### src/rtl/majority_voter_tmr_if.sv
// Bundle of the three redundant copies, the sampling controls and all
// voter results, shared between the voter and whatever drives it.
interface majority_voter_tmr_if #(
  parameter int WIDTH = 1,
  parameter int CNT_W = 8
);
  logic [WIDTH-1:0] A;
  logic [WIDTH-1:0] B;
  logic [WIDTH-1:0] C;
  logic             en;
  logic             clr;
  logic [WIDTH-1:0] OUT;
  logic             err_a;
  logic             err_b;
  logic             err_c;
  logic             multi_fault;
  logic             sticky_fault;
  logic [CNT_W-1:0] cnt_a;
  logic [CNT_W-1:0] cnt_b;
  logic [CNT_W-1:0] cnt_c;

  // The driver of the redundant copies and controls
  modport master (
    output A, B, C, en, clr,
    input  OUT, err_a, err_b, err_c, multi_fault, sticky_fault,
    input  cnt_a, cnt_b, cnt_c
  );

  // The voter itself
  modport slave (
    input  A, B, C, en, clr,
    output OUT, err_a, err_b, err_c, multi_fault, sticky_fault,
    output cnt_a, cnt_b, cnt_c
  );
endinterface

### src/rtl/majority_voter_tmr.sv
// Bitwise 2-of-3 voter with per-copy fault flags, a multi-copy fault flag,
// a sticky fault flag and saturating per-copy fault counters.
// The voted word is combinational; all bookkeeping is registered.
module majority_voter_tmr #(
  parameter int WIDTH = 1,
  parameter int CNT_W = 8
) (
  input logic               clk,
  input logic               rst_n,
  majority_voter_tmr_if.slave bus
);

  localparam logic [CNT_W-1:0] CNT_MAX = '1;

  logic [WIDTH-1:0] voted;
  logic             da;
  logic             db;
  logic             dc;
  logic             multi_now;

  logic             err_a_q;
  logic             err_b_q;
  logic             err_c_q;
  logic             multi_q;
  logic             sticky_q;
  logic [CNT_W-1:0] cnt_a_q;
  logic [CNT_W-1:0] cnt_b_q;
  logic [CNT_W-1:0] cnt_c_q;

  // Majority per bit, and which copies disagree with it anywhere in the word
  always_comb begin
    voted     = (bus.A & bus.B) | (bus.A & bus.C) | (bus.B & bus.C);
    da        = |(bus.A ^ voted);
    db        = |(bus.B ^ voted);
    dc        = |(bus.C ^ voted);
    multi_now = (da & db) | (da & dc) | (db & dc);
  end

  // Fault flags: clear wins over sampling, and disabled cycles hold
  always_ff @(posedge clk or negedge rst_n) begin
    if (!rst_n) begin
      err_a_q  <= 1'b0;
      err_b_q  <= 1'b0;
      err_c_q  <= 1'b0;
      multi_q  <= 1'b0;
      sticky_q <= 1'b0;
    end else if (bus.clr) begin
      err_a_q  <= 1'b0;
      err_b_q  <= 1'b0;
      err_c_q  <= 1'b0;
      multi_q  <= 1'b0;
      sticky_q <= 1'b0;
    end else if (bus.en) begin
      err_a_q  <= da;
      err_b_q  <= db;
      err_c_q  <= dc;
      multi_q  <= multi_now;
      sticky_q <= sticky_q | da | db | dc;
    end
  end

  // Per-copy fault counters that stop at all-ones instead of wrapping
  always_ff @(posedge clk or negedge rst_n) begin
    if (!rst_n) begin
      cnt_a_q <= '0;
      cnt_b_q <= '0;
      cnt_c_q <= '0;
    end else if (bus.clr) begin
      cnt_a_q <= '0;
      cnt_b_q <= '0;
      cnt_c_q <= '0;
    end else if (bus.en) begin
      if (da && (cnt_a_q != CNT_MAX)) cnt_a_q <= cnt_a_q + 1'b1;
      if (db && (cnt_b_q != CNT_MAX)) cnt_b_q <= cnt_b_q + 1'b1;
      if (dc && (cnt_c_q != CNT_MAX)) cnt_c_q <= cnt_c_q + 1'b1;
    end
  end

  assign bus.OUT          = voted;
  assign bus.err_a        = err_a_q;
  assign bus.err_b        = err_b_q;
  assign bus.err_c        = err_c_q;
  assign bus.multi_fault  = multi_q;
  assign bus.sticky_fault = sticky_q;
  assign bus.cnt_a        = cnt_a_q;
  assign bus.cnt_b        = cnt_b_q;
  assign bus.cnt_c        = cnt_c_q;

endmodule

### src/flat_wrapper.sv
// flat-port wrapper written by rule: the top's interface ports become plain ports
module majority_voter_tmr_flat 
#(
  parameter int WIDTH = 1,
  parameter int CNT_W = 8
)
  (clk, rst_n, bus_A, bus_B, bus_C, bus_en, bus_clr, bus_OUT, bus_err_a, bus_err_b, bus_err_c, bus_multi_fault, bus_sticky_fault, bus_cnt_a, bus_cnt_b, bus_cnt_c);
  majority_voter_tmr_if #(.WIDTH(WIDTH), .CNT_W(CNT_W)) bus_i ();
  input logic clk;
  input logic rst_n;
  input wire logic [$bits(bus_i.A)-1:0] bus_A;
  input wire logic [$bits(bus_i.B)-1:0] bus_B;
  input wire logic [$bits(bus_i.C)-1:0] bus_C;
  input wire logic [$bits(bus_i.en)-1:0] bus_en;
  input wire logic [$bits(bus_i.clr)-1:0] bus_clr;
  output wire logic [$bits(bus_i.OUT)-1:0] bus_OUT;
  output wire logic [$bits(bus_i.err_a)-1:0] bus_err_a;
  output wire logic [$bits(bus_i.err_b)-1:0] bus_err_b;
  output wire logic [$bits(bus_i.err_c)-1:0] bus_err_c;
  output wire logic [$bits(bus_i.multi_fault)-1:0] bus_multi_fault;
  output wire logic [$bits(bus_i.sticky_fault)-1:0] bus_sticky_fault;
  output wire logic [$bits(bus_i.cnt_a)-1:0] bus_cnt_a;
  output wire logic [$bits(bus_i.cnt_b)-1:0] bus_cnt_b;
  output wire logic [$bits(bus_i.cnt_c)-1:0] bus_cnt_c;
  assign bus_i.A = bus_A;
  assign bus_i.B = bus_B;
  assign bus_i.C = bus_C;
  assign bus_i.en = bus_en;
  assign bus_i.clr = bus_clr;
  assign bus_OUT = bus_i.OUT;
  assign bus_err_a = bus_i.err_a;
  assign bus_err_b = bus_i.err_b;
  assign bus_err_c = bus_i.err_c;
  assign bus_multi_fault = bus_i.multi_fault;
  assign bus_sticky_fault = bus_i.sticky_fault;
  assign bus_cnt_a = bus_i.cnt_a;
  assign bus_cnt_b = bus_i.cnt_b;
  assign bus_cnt_c = bus_i.cnt_c;
  majority_voter_tmr #(.WIDTH(WIDTH), .CNT_W(CNT_W)) u_core (.clk(clk), .rst_n(rst_n), .bus(bus_i));
endmodule
### config.mk
export PLATFORM = asap7
export DESIGN_NAME = majority_voter_tmr_flat
export DESIGN_NICKNAME = d
export VERILOG_FILES = /design/src/rtl/majority_voter_tmr_if.sv /design/src/rtl/majority_voter_tmr.sv /design/src/flat_wrapper.sv
export SDC_FILE = /design/constraint.sdc
export NUM_CORES = 1
export LEC_CHECK = 0
export ABC_AREA = 1
export BUFFER_PORTS_ARGS = -buffer_cell BUFx4_ASAP7_75t_R
export CAP_MARGIN = 20
export CORE_ASPECT_RATIO = 1.4
export CORE_MARGIN = 1
export CORE_UTILIZATION = 45
export CORNER = TC
export DETAILED_ROUTE_END_ITERATION = 6
export PLACE_DENSITY = 0.74
export SLEW_MARGIN = 30
export SYNTH_ARGS = -nofsm -noshare
export SYNTH_HDL_FRONTEND = slang
export SYNTH_SLANG_ARGS = --single-unit
### constraint.sdc
# times in ps, capacitances in fF
create_clock -name clk -period 424 [get_ports clk]
set_clock_uncertainty 10 [all_clocks]
set_input_delay 42.4 -clock clk [delete_from_list [all_inputs] [get_ports clk]]
set_output_delay 42.4 -clock clk [all_outputs]
set_load 2 [all_outputs]
==> results of run 1 <==
[area by class of cell]
cell class	instances	area (sq um)
inverter	39	1.84
sequential	28	10.6
tie	29	1.27
timing repair buffer	38	3.79
multi-input combinational	141	16.4
fill	353	28.0
clock buffer	4	0.394
tap	70	2.04
[registers in the layout, indices dropped and copies added (netlist names)]
name / flops
u_core.bus.err_b: 1
u_core.bus.cnt_a: 8
u_core.bus.cnt_c: 8
u_core.bus.sticky_fault: 1
u_core.bus.cnt_b: 8
u_core.bus.err_c: 1
u_core.bus.err_a: 1
[per-layer routing]
metal / vias up / GRT usage, % / part of all wire, %
M7: - / 0 / 0
M6: 0 / 0 / 0
M5: 0 / 2.00 / 4.0
M4: 23 / 1.65 / 5.1
M3: 70 / 14.2 / 55
M2: 1071 / 12.8 / 36
M1: 775 / - / -
[per-stage QoR]
step,std cells,worst slack [ps],area (sq um)
2_1_floorplan,246,179,31.0
3_3_place_gp,342,140,35.7
3_5_place_dp,342,138,35.7
4_1_cts,349,151,36.3
5_1_grt,349,137,36.3
6_report,349,152,36.3
[placed cells by master, fill, tap and decap left out, types with 2 or more instances in the layout]
cell                      n
AO21x1_ASAP7_75t_R        7
DFFASRHQNx1_ASAP7_75t_R  28
NAND2x1_ASAP7_75t_R      19
OR3x1_ASAP7_75t_R         6
INVx1_ASAP7_75t_R        33
TIEHIx1_ASAP7_75t_R      28
AO22x1_ASAP7_75t_R        2
OAI21x1_ASAP7_75t_R      25
AOI21x1_ASAP7_75t_R      16
OA21x2_ASAP7_75t_R        4
NAND2x2_ASAP7_75t_R       5
NAND3x2_ASAP7_75t_R       3
INVx2_ASAP7_75t_R         4
AND2x2_ASAP7_75t_R        4
XOR2x2_ASAP7_75t_R        7
BUFx2_ASAP7_75t_R         6
NAND3x1_ASAP7_75t_R       7
NOR2x2_ASAP7_75t_R        5
NOR3x1_ASAP7_75t_R        5
BUFx4_ASAP7_75t_R        35
NOR2x1_ASAP7_75t_R       22
[kinds of logic (layout without fill, tap and decap cells)]
family,after synthesis,after routing,synth area share (%)
AND/OR/NAND/NOR,78,78,29.9
buffers and inverters,48,81,9.15
other,2,29,0.294
AO/OA/AOI/OAI,55,55,20.7
XOR/XNOR,8,8,4.31
flip-flops,28,28,35.6
[power groups by stage]
| stage | Sequential, uW | Clock, uW | Combinational [uW] |
|---|---|---|---|
| final | 57.8 | 39.3 | 45.0 |
| after global routing | 58.1 | 41.9 | 47.3 |
| after CTS | 57.8 | 40.2 | 45.4 |
| after detailed placement | 59.7 | 0 | 44.8 |
| after global placement | 59.7 | 0 | 44.6 |
| after floorplan | 58.1 | 0 | 35.0 |
[worst min-delay path by stage]
stage	from	end	cells past startpoint
finish	bus_clr	u_core.bus.cnt_c[7]$_DFFE_PN0P_	3
global route	bus_clr	u_core.bus.cnt_c[7]$_DFFE_PN0P_	3
CTS	bus_clr	u_core.bus.cnt_c[7]$_DFFE_PN0P_	3
detailed placement	u_core.bus.err_b$_DFFE_PN0P_	u_core.bus.err_b$_DFFE_PN0P_	1
global placement	u_core.bus.err_b$_DFFE_PN0P_	u_core.bus.err_b$_DFFE_PN0P_	1
floorplan	rst_n	u_core.bus.cnt_a[0]$_DFFE_PN0P_	0
[critical path, delay by kind of cell, from the launching register on]
kind | cells | cell delay (ps)
AND/OR/NAND/NOR | 5 | 143
flip-flops | 1 | 92
AO/OA/AOI/OAI | 1 | 10
==> impl_summary.txt, run 1 <==
----------------------------------------------------
[Status]
  Status ... finished clean

[Power]
  Leakage power total ... 0.0257 uW
  Peak ir drop on the vdd network ... roughly 0.0016 V
  Psw ... 55.4 uW
  Power Internal ... 86.7 uW
  Share of power burned in registers ... 40.6%
  Clock power frac ... 27.7%
  Total power density per cell area ... slightly below 4000 nW/um^2
  Combinational group share of total power ... 31.7%
  Power, Total ... 142 uW
  Switching power as a share of total power ... 39.0%

[Finish]
  Ant diodes ... 0
  Fraction of final layout cells sized beyond drive strength 1 ... 28.0%
  Core utilization of the finished layout ... roughly 56%
  Layout net count ... 287
  Layout overhead on the synthesized area ... 21.9%

[Detailed routing]
  Detail-routed net length per standard cell ... between 1 and 1.5 um
  Number of nets still failing antenna checks after routing ... 0
  Post-DR vias/cell ... about 5.6
  Drt pass-1 iters ... 2
  Routed via count ... 1939
  Wire length on M2 ... 180 um
  Count of routing violations after the opening detailed-route iteration ... 31
  Wire length after detailed routing ... between 500 and 600 um
  Length of routed M3 wiring ... 278 um
  M4 routed wirelength ... 26 um
  Number of remaining DRC errors ... 0

[Place]
  DP Wirelength ... 411 um
  Number of buffers inserted by port buffering ... 35
  Final weighted congestion in routability-driven placement ... 0.514

[Timing]
  Final count of negative-setup-slack endpoints ... 0
  Worst hold-check slack ... 15.9 ps
  Worst relative slew slack ... 59.5%
  Unrepaired setup endpoints after global routing ... false
  Transition time of the tightest slew-check pin ... 130 ps
  Achievable Freq ... ~3700 MHz
  Post-Route Setup TNS ... 0 ps
  Tcrit/Tclk final ... 64.3%
  Fin crit period ... 272 ps
  Pins over their slew limit ... 0
  Number of hold violations in the final report ... 0

[Floorplanning]
  Number of top-level pins ... 37
  Die outline area ... 103 sq um
  Starting density of the core ... 46.3%
  Area of the core region ... ~64 sq um
  Die span in y ... 11.6 um
  Site Rows ... 35
  Die W ... 8.88 um

[Yosys]
  Top-count cell post-synth ... INVx1_ASAP7_75t_R
  Most area-hungry cell type in the Yosys netlist ... DFFASRHQNx1_ASAP7_75t_R
  Syn Std Cell Area ... 29.8 sq um
  Total of flip-flops plus latches after synthesis ... 28
  List of most frequent post-synthesis cells ... INVx1_ASAP7_75t_R, DFFASRHQNx1_ASAP7_75t_R, OAI21x1_ASAP7_75t_R, NOR2x1_ASAP7_75t_R, NAND2x1_ASAP7_75t_R
  Post-Syn Instances ... approximately 220
  Portion of synthesized cell area occupied by the leading cell type ... 35.6%
  Post-synthesis sequential area ratio ... roughly 36%
  Number of distinct standard cells referenced by the synthesized netlist ... 31
  Share of synthesized registers carrying an async set or reset ... 100%
  Most used flip-flop cell after synthesis ... DFFASRHQNx1_ASAP7_75t_R
  Largest cells by area after synthesis ... DFFASRHQNx1_ASAP7_75t_R, OAI21x1_ASAP7_75t_R, NOR2x1_ASAP7_75t_R, AOI21x1_ASAP7_75t_R, NAND2x1_ASAP7_75t_R
  Avg Inst Size Synth ... ~0.14 sq um
  Synthesis warning total ... 1

[Critical path]
  Delay of the slowest cell on the worst path ... just over 90 ps
  Required time of the critical path ... 452 ps
  Critical path arrival ... ~300 ps
  Reg-to-reg setup timing slack ... 152 ps
  Reg2reg start ... u_core.bus.cnt_a[0]$_DFFE_PN0P_
  Critical-path top delay cell ... DFFASRHQNx1_ASAP7_75t_R
  Endpoint type of the worst setup path ... flip-flop
  Worst-case reg-to-reg path depth ... 6
  Capture point of the critical path ... u_core.bus.cnt_a[3]$_DFFE_PN0P_
  Endpoint of the most critical register-to-register path ... u_core.bus.cnt_a[3]$_DFFE_PN0P_
  Maximum fanout encountered on the critical timing path ... 5
  Startpoint of the most critical setup path ... u_core.bus.cnt_a[0]$_DFFE_PN0P_
  Critical setup path kind ... reg -> reg
  Crit-path cells ... NOR2x2 > NAND3x2 > NOR2x1 > NAND2x1 > NAND3x1 > OAI21x1
  Critical path launch point type ... flip-flop

[Clock network]
  CTS Sinks ... 28
  Total of cells resized after clock tree synthesis ... 0
  Clock edge transition at the registers on the reported setup and hold paths ... 50 ps
  Number of hold-repair buffers added at the cts stage ... 3
  Clock tree from TritonCTS ... built
  Setup bufs post-CTS ... 0
  Number of clock buffers inserted by TritonCTS ... 3
  Clock tree root driver cell ... BUFx2_ASAP7_75t_R
  Depth of the CTS H-tree ... 1
  Maximum number of buffers from clock root to sink ... 2
  Source-to-sink clock delay at the later pin of the worst-skew pair ... 54 ps

[GRT]
  Pin count of the biggest net entering global routing ... 29
  Wire length of the first global-routing pass ... 846 um
  Global-route total usage across every layer ... 6.34%
  Remaining global-route overflow ... 0
  Vias in the first global route ... 1887

[Run]
  Maximum Capacitance Violations ... 0

[Min path]
  Hold Path Class ... in -> reg

----------------------------------------------------
Note: power is estimated with default switching activity, not from simulation.
==> run 2, diff against run 1 <==
==> constraint.sdc (replaced) <==
# times in ps, capacitances in fF
create_clock -name clk -period 270 [get_ports clk]
set_clock_uncertainty 10 [all_clocks]
set_input_delay 27 -clock clk [delete_from_list [all_inputs] [get_ports clk]]
set_output_delay 27 -clock clk [all_outputs]
set_load 2 [all_outputs]
==> impl_summary.txt, run 2 (synthesized netlist as in run 1, its figures left out) <==
----------------------------------------------------
[Floorplanning]
  Die W ... 8.88 um (unchanged)
  Die outline area ... 103 sq um (unchanged)
  Die span in y ... 11.6 um (unchanged)
  Area of the core region ... 64.3 sq um (unchanged)
  Starting density of the core ... 46.3% (unchanged)
  Number of top-level pins ... 37 (unchanged)
  Site Rows ... 35 (unchanged)

[Critical path]
  Endpoint of the most critical register-to-register path ... u_core.bus.cnt_b[1]$_DFFE_PN0P_
  Critical path launch point type ... flip-flop
  Endpoint type of the worst setup path ... flip-flop
  Crit-path cells ... NOR2x1 > NAND2x2 > NOR2x1 > NAND2x2 > NOR2x2 > NOR3x1 > NOR2x1
  Maximum fanout encountered on the critical timing path ... 7 (+2)
  Required time of the critical path ... 299 ps (-153 ps)
  Worst Path Buf+Inv ... 0 (unchanged)
  Delay of the slowest cell on the worst path ... 79 ps (-13 ps)
  CP delay by family, top ... simple AND/OR/NAND/NOR gates
  Dominant cell type by count on the critical path ... NOR2x1_ASAP7_75t_R
  Reg2reg start ... u_core.bus.cnt_b[3]$_DFFE_PN0P_
  Reg-to-reg setup timing slack ... 15 ps (-136 ps)
  Critical setup path kind ... reg -> reg
  Worst-case reg-to-reg path depth ... 7 (+1)
  Critical path arrival ... 284 ps (-16 ps)
  Critical-path top delay cell ... DFFASRHQNx1_ASAP7_75t_R

[GRT]
  Wire length of the first global-routing pass ... 900 um (+6.4%)
  Pin count of the biggest net entering global routing ... 29 (unchanged)
  Remaining global-route overflow ... 0 (unchanged)
  Global-route total usage across every layer ... 6.64% (+0.30 points)
  Vias in the first global route ... 2066 (+9.5%)

[Finish]
  Post-route design area ... 36.7 sq um (+1.0%)
  Fraction of final layout cells sized beyond drive strength 1 ... 29.2% (+1.3 points)
  Layout overhead on the synthesized area ... 23.1%
  Non-filler instance count after layout ... 354 (+1.4%)
  Ant diodes ... 0 (unchanged)
  Commonest non-fill, non-tap cell in the layout ... BUFx4_ASAP7_75t_R
  Layout net count ... 293 (+2.1%)
  Most used cells in the layout excluding fill and tap cells ... BUFx4_ASAP7_75t_R, INVx1_ASAP7_75t_R, DFFASRHQNx1_ASAP7_75t_R, TIEHIx1_ASAP7_75t_R, OAI21x1_ASAP7_75t_R

[Timing]
  Pins over their slew limit ... 0 (unchanged)
  Fin crit period ... 255 ps (-17.8 ps)
  Number of hold violations in the final report ... 0 (unchanged)
  Post-Route Setup TNS ... 0 ps (unchanged)
  Transition time of the tightest slew-check pin ... 131 ps (+0.913 ps)
  Unrepaired setup endpoints after global routing ... false
  Tcrit/Tclk final ... 94.3% (+30 points)
  Worst relative slew slack ... 59.2% (-0.29 points)
  Final count of negative-setup-slack endpoints ... 0 (unchanged)
  Achievable Freq ... 3930 MHz (+7.0%)

[Power]
  Total power density per cell area ... 5720 nW/um^2 (+46%)
  Leakage power total ... 0.0266 uW (+3.2%)
  Peak ir drop on the vdd network ... 0.00193 V (+23%)
  Power, Total ... 210 uW (+48%)

[Clock network]
  Depth of the CTS H-tree ... 1 (unchanged)
  Clock tree from TritonCTS ... built
  Clock tree root driver cell ... BUFx2_ASAP7_75t_R
  Clock edge transition at the registers on the reported setup and hold paths ... 45 ps (-5 ps)
  Total of cells resized after clock tree synthesis ... 0 (unchanged)
  Number of hold-repair buffers added at the cts stage ... 2 (-1)
  Setup bufs post-CTS ... 0 (unchanged)
  Number of clock buffers inserted by TritonCTS ... 3 (unchanged)
  Maximum number of buffers from clock root to sink ... 2 (unchanged)
  Source-to-sink clock delay at the later pin of the worst-skew pair ... 52 ps (-2 ps)
  CTS Sinks ... 28 (unchanged)

[Detailed routing]
  Detail-routed net length per standard cell ... 1.41 um (-2.6%)
  Wire length after detailed routing ... 500 um (-1.2%)
  Number of remaining DRC errors ... 0 (unchanged)
  Length of routed M3 wiring ... 280 um (+0.72%)
  Max layer used ... M5
  Wire length on M2 ... 169 um (-6.1%)
  Number of nets still failing antenna checks after routing ... 0 (unchanged)
  Post-DR vias/cell ... 5.50 (-1.0%)
  M4 routed wirelength ... 31 um (+19%)
  Count of routing violations after the opening detailed-route iteration ... 30 (-3.2%)
  Routed via count ... 1947 (+0.41%)
  Drt pass-1 iters ... 2 (unchanged)

[Place]
  Instance area at placement ... 36.3 sq um (+1.7%)
  Final weighted congestion in routability-driven placement ... 0.518 (+0.76%)
  DP Wirelength ... 410 um (-0.27%)
  Number of buffers inserted by port buffering ... 35 (unchanged)
  Cell count after placement ... 349 (+2.0%)

[Min path]
  Destination of the worst hold path ... u_core.bus.err_b$_DFFE_PN0P_
  Hold path start ... bus_en
  Cell depth of the worst hold path ... 4 (+1)
  Hold Path Class ... in -> reg

[Run]
  Maximum Capacitance Violations ... 0 (unchanged)

[Status]
  Status ... finished clean

----------------------------------------------------
==> run 2: cell count changes in the layout (fill, tap and decap cells not counted) <==
cell               previous run  this run
BUFx3_ASAP7_75t_R             0         7
BUFx8_ASAP7_75t_R             1         0
BUFx2_ASAP7_75t_R             6         5
==> run 2: layer usage <==
layer / up-vias / GRT usage [%]
M6: 0 / 0
M1: 786 / -
M4: 23 / 1.33
M3: 80 / 15.4
M2: 1058 / 13.2
M7: - / 0
M5: 0 / 2.00
==> run 2: where the power goes <==
group	switching (uW)	total [uW]	internal [uW]
clock network	35.3	47.1	11.7
logic	42.9	72.9	29.9
registers	6.29	89.8	83.5
total	84.6	210	125
==> run 2: worst reg2reg max path: stages, from the launching register on <==
cell and delay (ps):
DFFASRHQNx1_ASAP7_75t_R 79, NOR2x1_ASAP7_75t_R 27, NAND2x2_ASAP7_75t_R 19, NOR2x1_ASAP7_75t_R 24, NAND2x2_ASAP7_75t_R 19, NOR2x2_ASAP7_75t_R 29
NOR3x1_ASAP7_75t_R 22, NOR2x1_ASAP7_75t_R 13
==> run 2: layout make-up <==
cell class | count | area (sq um)
Clock buffer | 3 | 0.219
Fill cell | 393 | 27.6
Inverter | 39 | 1.84
Multi-Input combinational cell | 141 | 16.4
Sequential cell | 28 | 10.6
Tap cell | 70 | 2.04
Tie cell | 29 | 1.27
Timing Repair Buffer | 44 | 4.33
==> run 2: worst max path at each step <==
stage / startpoint / endpoint / slack, ps / depth (start not counted)
after CTS: u_core.bus.cnt_b[3]$_DFFE_PN0P_ / u_core.bus.cnt_b[4]$_DFFE_PN0P_ / 15 / 7
after global routing: u_core.bus.cnt_b[3]$_DFFE_PN0P_ / u_core.bus.cnt_b[2]$_DFFE_PN0P_ / 0.4 / 7
after global placement: u_core.bus.cnt_b[3]$_DFFE_PN0P_ / u_core.bus.cnt_b[3]$_DFFE_PN0P_ / 22 / 7
after detailed placement: u_core.bus.cnt_b[3]$_DFFE_PN0P_ / u_core.bus.cnt_b[3]$_DFFE_PN0P_ / 17 / 7
after floorplan: u_core.bus.cnt_a[3]$_DFFE_PN0P_ / u_core.bus.cnt_a[3]$_DFFE_PN0P_ / 25 / 6
final: u_core.bus.cnt_b[3]$_DFFE_PN0P_ / u_core.bus.cnt_b[1]$_DFFE_PN0P_ / 15 / 7
==> run 2: per-stage QoR <==
step,hold slack [ps],utilization (%),setup WS (ps)
after global placement,33.6,56.5,22.0
after CTS,5.25,57.0,15.2
after global routing,6.43,57.0,0.372
after floorplan,-4.16,-,24.5
after detailed placement,33.4,56.5,17.3
final,4.83,57.0,15.3
==> run 3, diff against run 2 <==
--- a/config.mk
+++ b/config.mk
@@ -13,7 +13,7 @@
 export CORE_UTILIZATION = 45
 export CORNER = TC
 export DETAILED_ROUTE_END_ITERATION = 6
-export PLACE_DENSITY = 0.74
+export PLACE_DENSITY_LB_ADDON = 0.05
 export SLEW_MARGIN = 30
 export SYNTH_ARGS = -nofsm -noshare
 export SYNTH_HDL_FRONTEND = slang
==> impl_summary.txt, run 3 (synthesized netlist as in run 1, its figures left out) <==
----------------------------------------------------
[Place]
  Final weighted congestion in routability-driven placement ... 0.549 (+6.1%)
  DP Wirelength ... 427 um (+4.1%)
  Cell count after placement ... 349 (unchanged)
  Number of buffers inserted by port buffering ... 35 (unchanged)

[Power]
  Psw ... 85.9 uW (+1.6%)
  Combinational group share of total power ... 34.6% (about the same)
  Leakage power total ... 0.0266 uW (unchanged)
  Switching power as a share of total power ... 40.7% (+0.38 points)
  Power Internal ... 125 uW (about the same)
  Total power density per cell area ... 5750 nW/um^2 (+0.63%)
  Share of power burned in registers ... 42.6% (-0.2 points)
  Clock power frac ... 22.9% (+0.5 points)
  Peak ir drop on the vdd network ... 0.00166 V (-14%)

[Timing]
  Final count of negative-setup-slack endpoints ... 0 (unchanged)
  Post-Route Setup TNS ... 0 ps (unchanged)
  Number of hold violations in the final report ... 0 (unchanged)
  Tcrit/Tclk final ... 95.1% (+0.82 points)
  Fin crit period ... 257 ps (+2.21 ps)
  Unrepaired setup endpoints after global routing ... false
  Worst relative slew slack ... 59.7% (+0.52 points)
  Achievable Freq ... 3890 MHz (-0.86%)
  Pins over their slew limit ... 0 (unchanged)
  Transition time of the tightest slew-check pin ... 129 ps (-1.66 ps)

[GRT]
  Remaining global-route overflow ... 0 (unchanged)
  Pin count of the biggest net entering global routing ... 29 (unchanged)
  Wire length of the first global-routing pass ... 904 um (+0.44%)
  Vias in the first global route ... 2029 (-1.8%)
  Global-route total usage across every layer ... 6.77% (+0.13 points)

[Detailed routing]
  Drt pass-1 iters ... 2 (unchanged)
  M4 routed wirelength ... 30 um (-3.2%)
  Routed via count ... 1968 (+1.1%)
  Detail-routed net length per standard cell ... 1.51 um (+6.8%)
  Post-DR vias/cell ... 5.56 (+1.1%)
  Number of nets still failing antenna checks after routing ... 0 (unchanged)
  Count of routing violations after the opening detailed-route iteration ... 18 (-40%)
  Wire length after detailed routing ... 534 um (+6.8%)
  Length of routed M3 wiring ... 294 um (+5.0%)
  Number of remaining DRC errors ... 0 (unchanged)
  Wire length on M2 ... 186 um (+10%)

[Critical path]
  Reg2reg start ... u_core.bus.cnt_b[3]$_DFFE_PN0P_
  Critical path launch point type ... flip-flop
  Required time of the critical path ... 300 ps (about the same)
  Critical setup path kind ... reg -> reg
  Startpoint of the most critical setup path ... u_core.bus.cnt_b[3]$_DFFE_PN0P_
  Maximum fanout encountered on the critical timing path ... 7 (unchanged)
  Endpoint type of the worst setup path ... flip-flop
  Critical path arrival ... 287 ps (+3 ps)

[Clock network]
  Number of hold-repair buffers added at the cts stage ... 2 (unchanged)
  Clock tree from TritonCTS ... built
  Source-to-sink clock delay at the later pin of the worst-skew pair ... 52 ps (about the same)
  Clock tree root driver cell ... BUFx2_ASAP7_75t_R
  Total of cells resized after clock tree synthesis ... 0 (unchanged)
  Clock edge transition at the registers on the reported setup and hold paths ... 46 ps (+2 ps)
  Number of clock buffers inserted by TritonCTS ... 3 (unchanged)
  Setup bufs post-CTS ... 0 (unchanged)
  Depth of the CTS H-tree ... 1 (unchanged)
  Maximum number of buffers from clock root to sink ... 2 (unchanged)
  CTS Sinks ... 28 (unchanged)

[Floorplanning]
  Die span in y ... 11.6 um (unchanged)
  Starting density of the core ... 46.3% (unchanged)
  Die W ... 8.88 um (unchanged)
  Area of the core region ... 64.3 sq um (unchanged)
  Number of top-level pins ... 37 (unchanged)
  Die outline area ... 103 sq um (unchanged)
  Site Rows ... 35 (unchanged)

[Finish]
  Non-filler instance count after layout ... 354 (unchanged)
  Number of fill cells in the layout ... 396 (+0.76%)
  Commonest non-fill, non-tap cell in the layout ... BUFx4_ASAP7_75t_R
  Fraction of final layout cells sized beyond drive strength 1 ... 29.2% (unchanged)
  Layout overhead on the synthesized area ... 23.1% (unchanged)
  Layout net count ... 293 (unchanged)
  Most used cells in the layout excluding fill and tap cells ... BUFx4_ASAP7_75t_R, INVx1_ASAP7_75t_R, DFFASRHQNx1_ASAP7_75t_R, TIEHIx1_ASAP7_75t_R, OAI21x1_ASAP7_75t_R
  Ant diodes ... 0 (unchanged)

[Run]
  Maximum Capacitance Violations ... 0 (unchanged)

[Min path]
  Hold Path Class ... in -> reg
  Hold path start ... bus_clr

[Status]
  Status ... finished clean

----------------------------------------------------
-- run 3: cell counts in the layout (fill, tap and decap cells not counted) --
No cell type changed its count.
-- run 3: worst paths after layout --
kind | slack, ps | cells after the start | endpoint
setup / recovery | 13 | 7 | u_core.bus.cnt_b[4]$_DFFE_PN0P_
hold / removal | 0.6 | 4 | u_core.bus.cnt_c[0]$_DFFE_PN0P_
setup reg to reg | 13 | 7 | u_core.bus.cnt_b[4]$_DFFE_PN0P_
hold reg to reg | 45 | 1 | u_core.bus.err_b$_DFFE_PN0P_
max in group asynchronous | 204 | 3 | u_core.bus.err_c$_DFFE_PN0P_
min in group asynchronous | 12 | 3 | u_core.bus.cnt_c[3]$_DFFE_PN0P_
-- run 3: cell type report --
class                      count  area (sq um)  area share [%]
tie                           29          1.27            3.46
tap                           70          2.04            5.57
inverter                      39          1.84            5.01
clock buffer                   3         0.219           0.596
sequential                    28          10.6            28.9
multi-input combinational    141          16.4            44.6
timing repair buffer          44          4.33            11.8
-- run 3: critical path, cell delays in order (launching register included) --
cell,delay [ps]
DFFASRHQNx1_ASAP7_75t_R,80
NOR2x1_ASAP7_75t_R,27
NAND2x2_ASAP7_75t_R,19
NOR2x1_ASAP7_75t_R,24
NAND2x2_ASAP7_75t_R,19
NOR2x2_ASAP7_75t_R,29
NOR3x1_ASAP7_75t_R,21
NOR2x1_ASAP7_75t_R,13
-- run 3: metal layers --
layer / vias to the layer above / part of all wire [%] / global-route usage [%]
M4: 25 / 5.6 / 1.49
M5: 0 / 3.9 / 2.29
M1: 786 / - / -
M2: 1088 / 35 / 13.4
M3: 69 / 55 / 15.4
M6: 0 / 0 / 0
M7: - / 0 / 0
-- run 3: power groups by stage --
stage               Clock [uW]  Combinational, uW  Sequential [uW]
floorplan                    0               54.9             91.3
detailed placement           0               73.1             92.9
CTS                       49.1               73.7             89.9
finish                    48.2               73.0             89.8
global route              52.1               77.5             90.3
global placement             0               73.0             92.8
-- run 3: through the flow --
stage	power (uW)	setup slack (ps)	cell area (sq um)	utilization (%)	hold WS (ps)
floorplan	146	24.5	31.0	-	-4.16
global placement	166	21.4	36.3	56.5	32.9
detailed placement	166	16.5	36.3	56.5	32.1
CTS	213	13.6	36.7	57.0	0.368
global route	220	3.30	36.7	57.0	0.767
finish	211	13.1	36.7	57.0	0.596
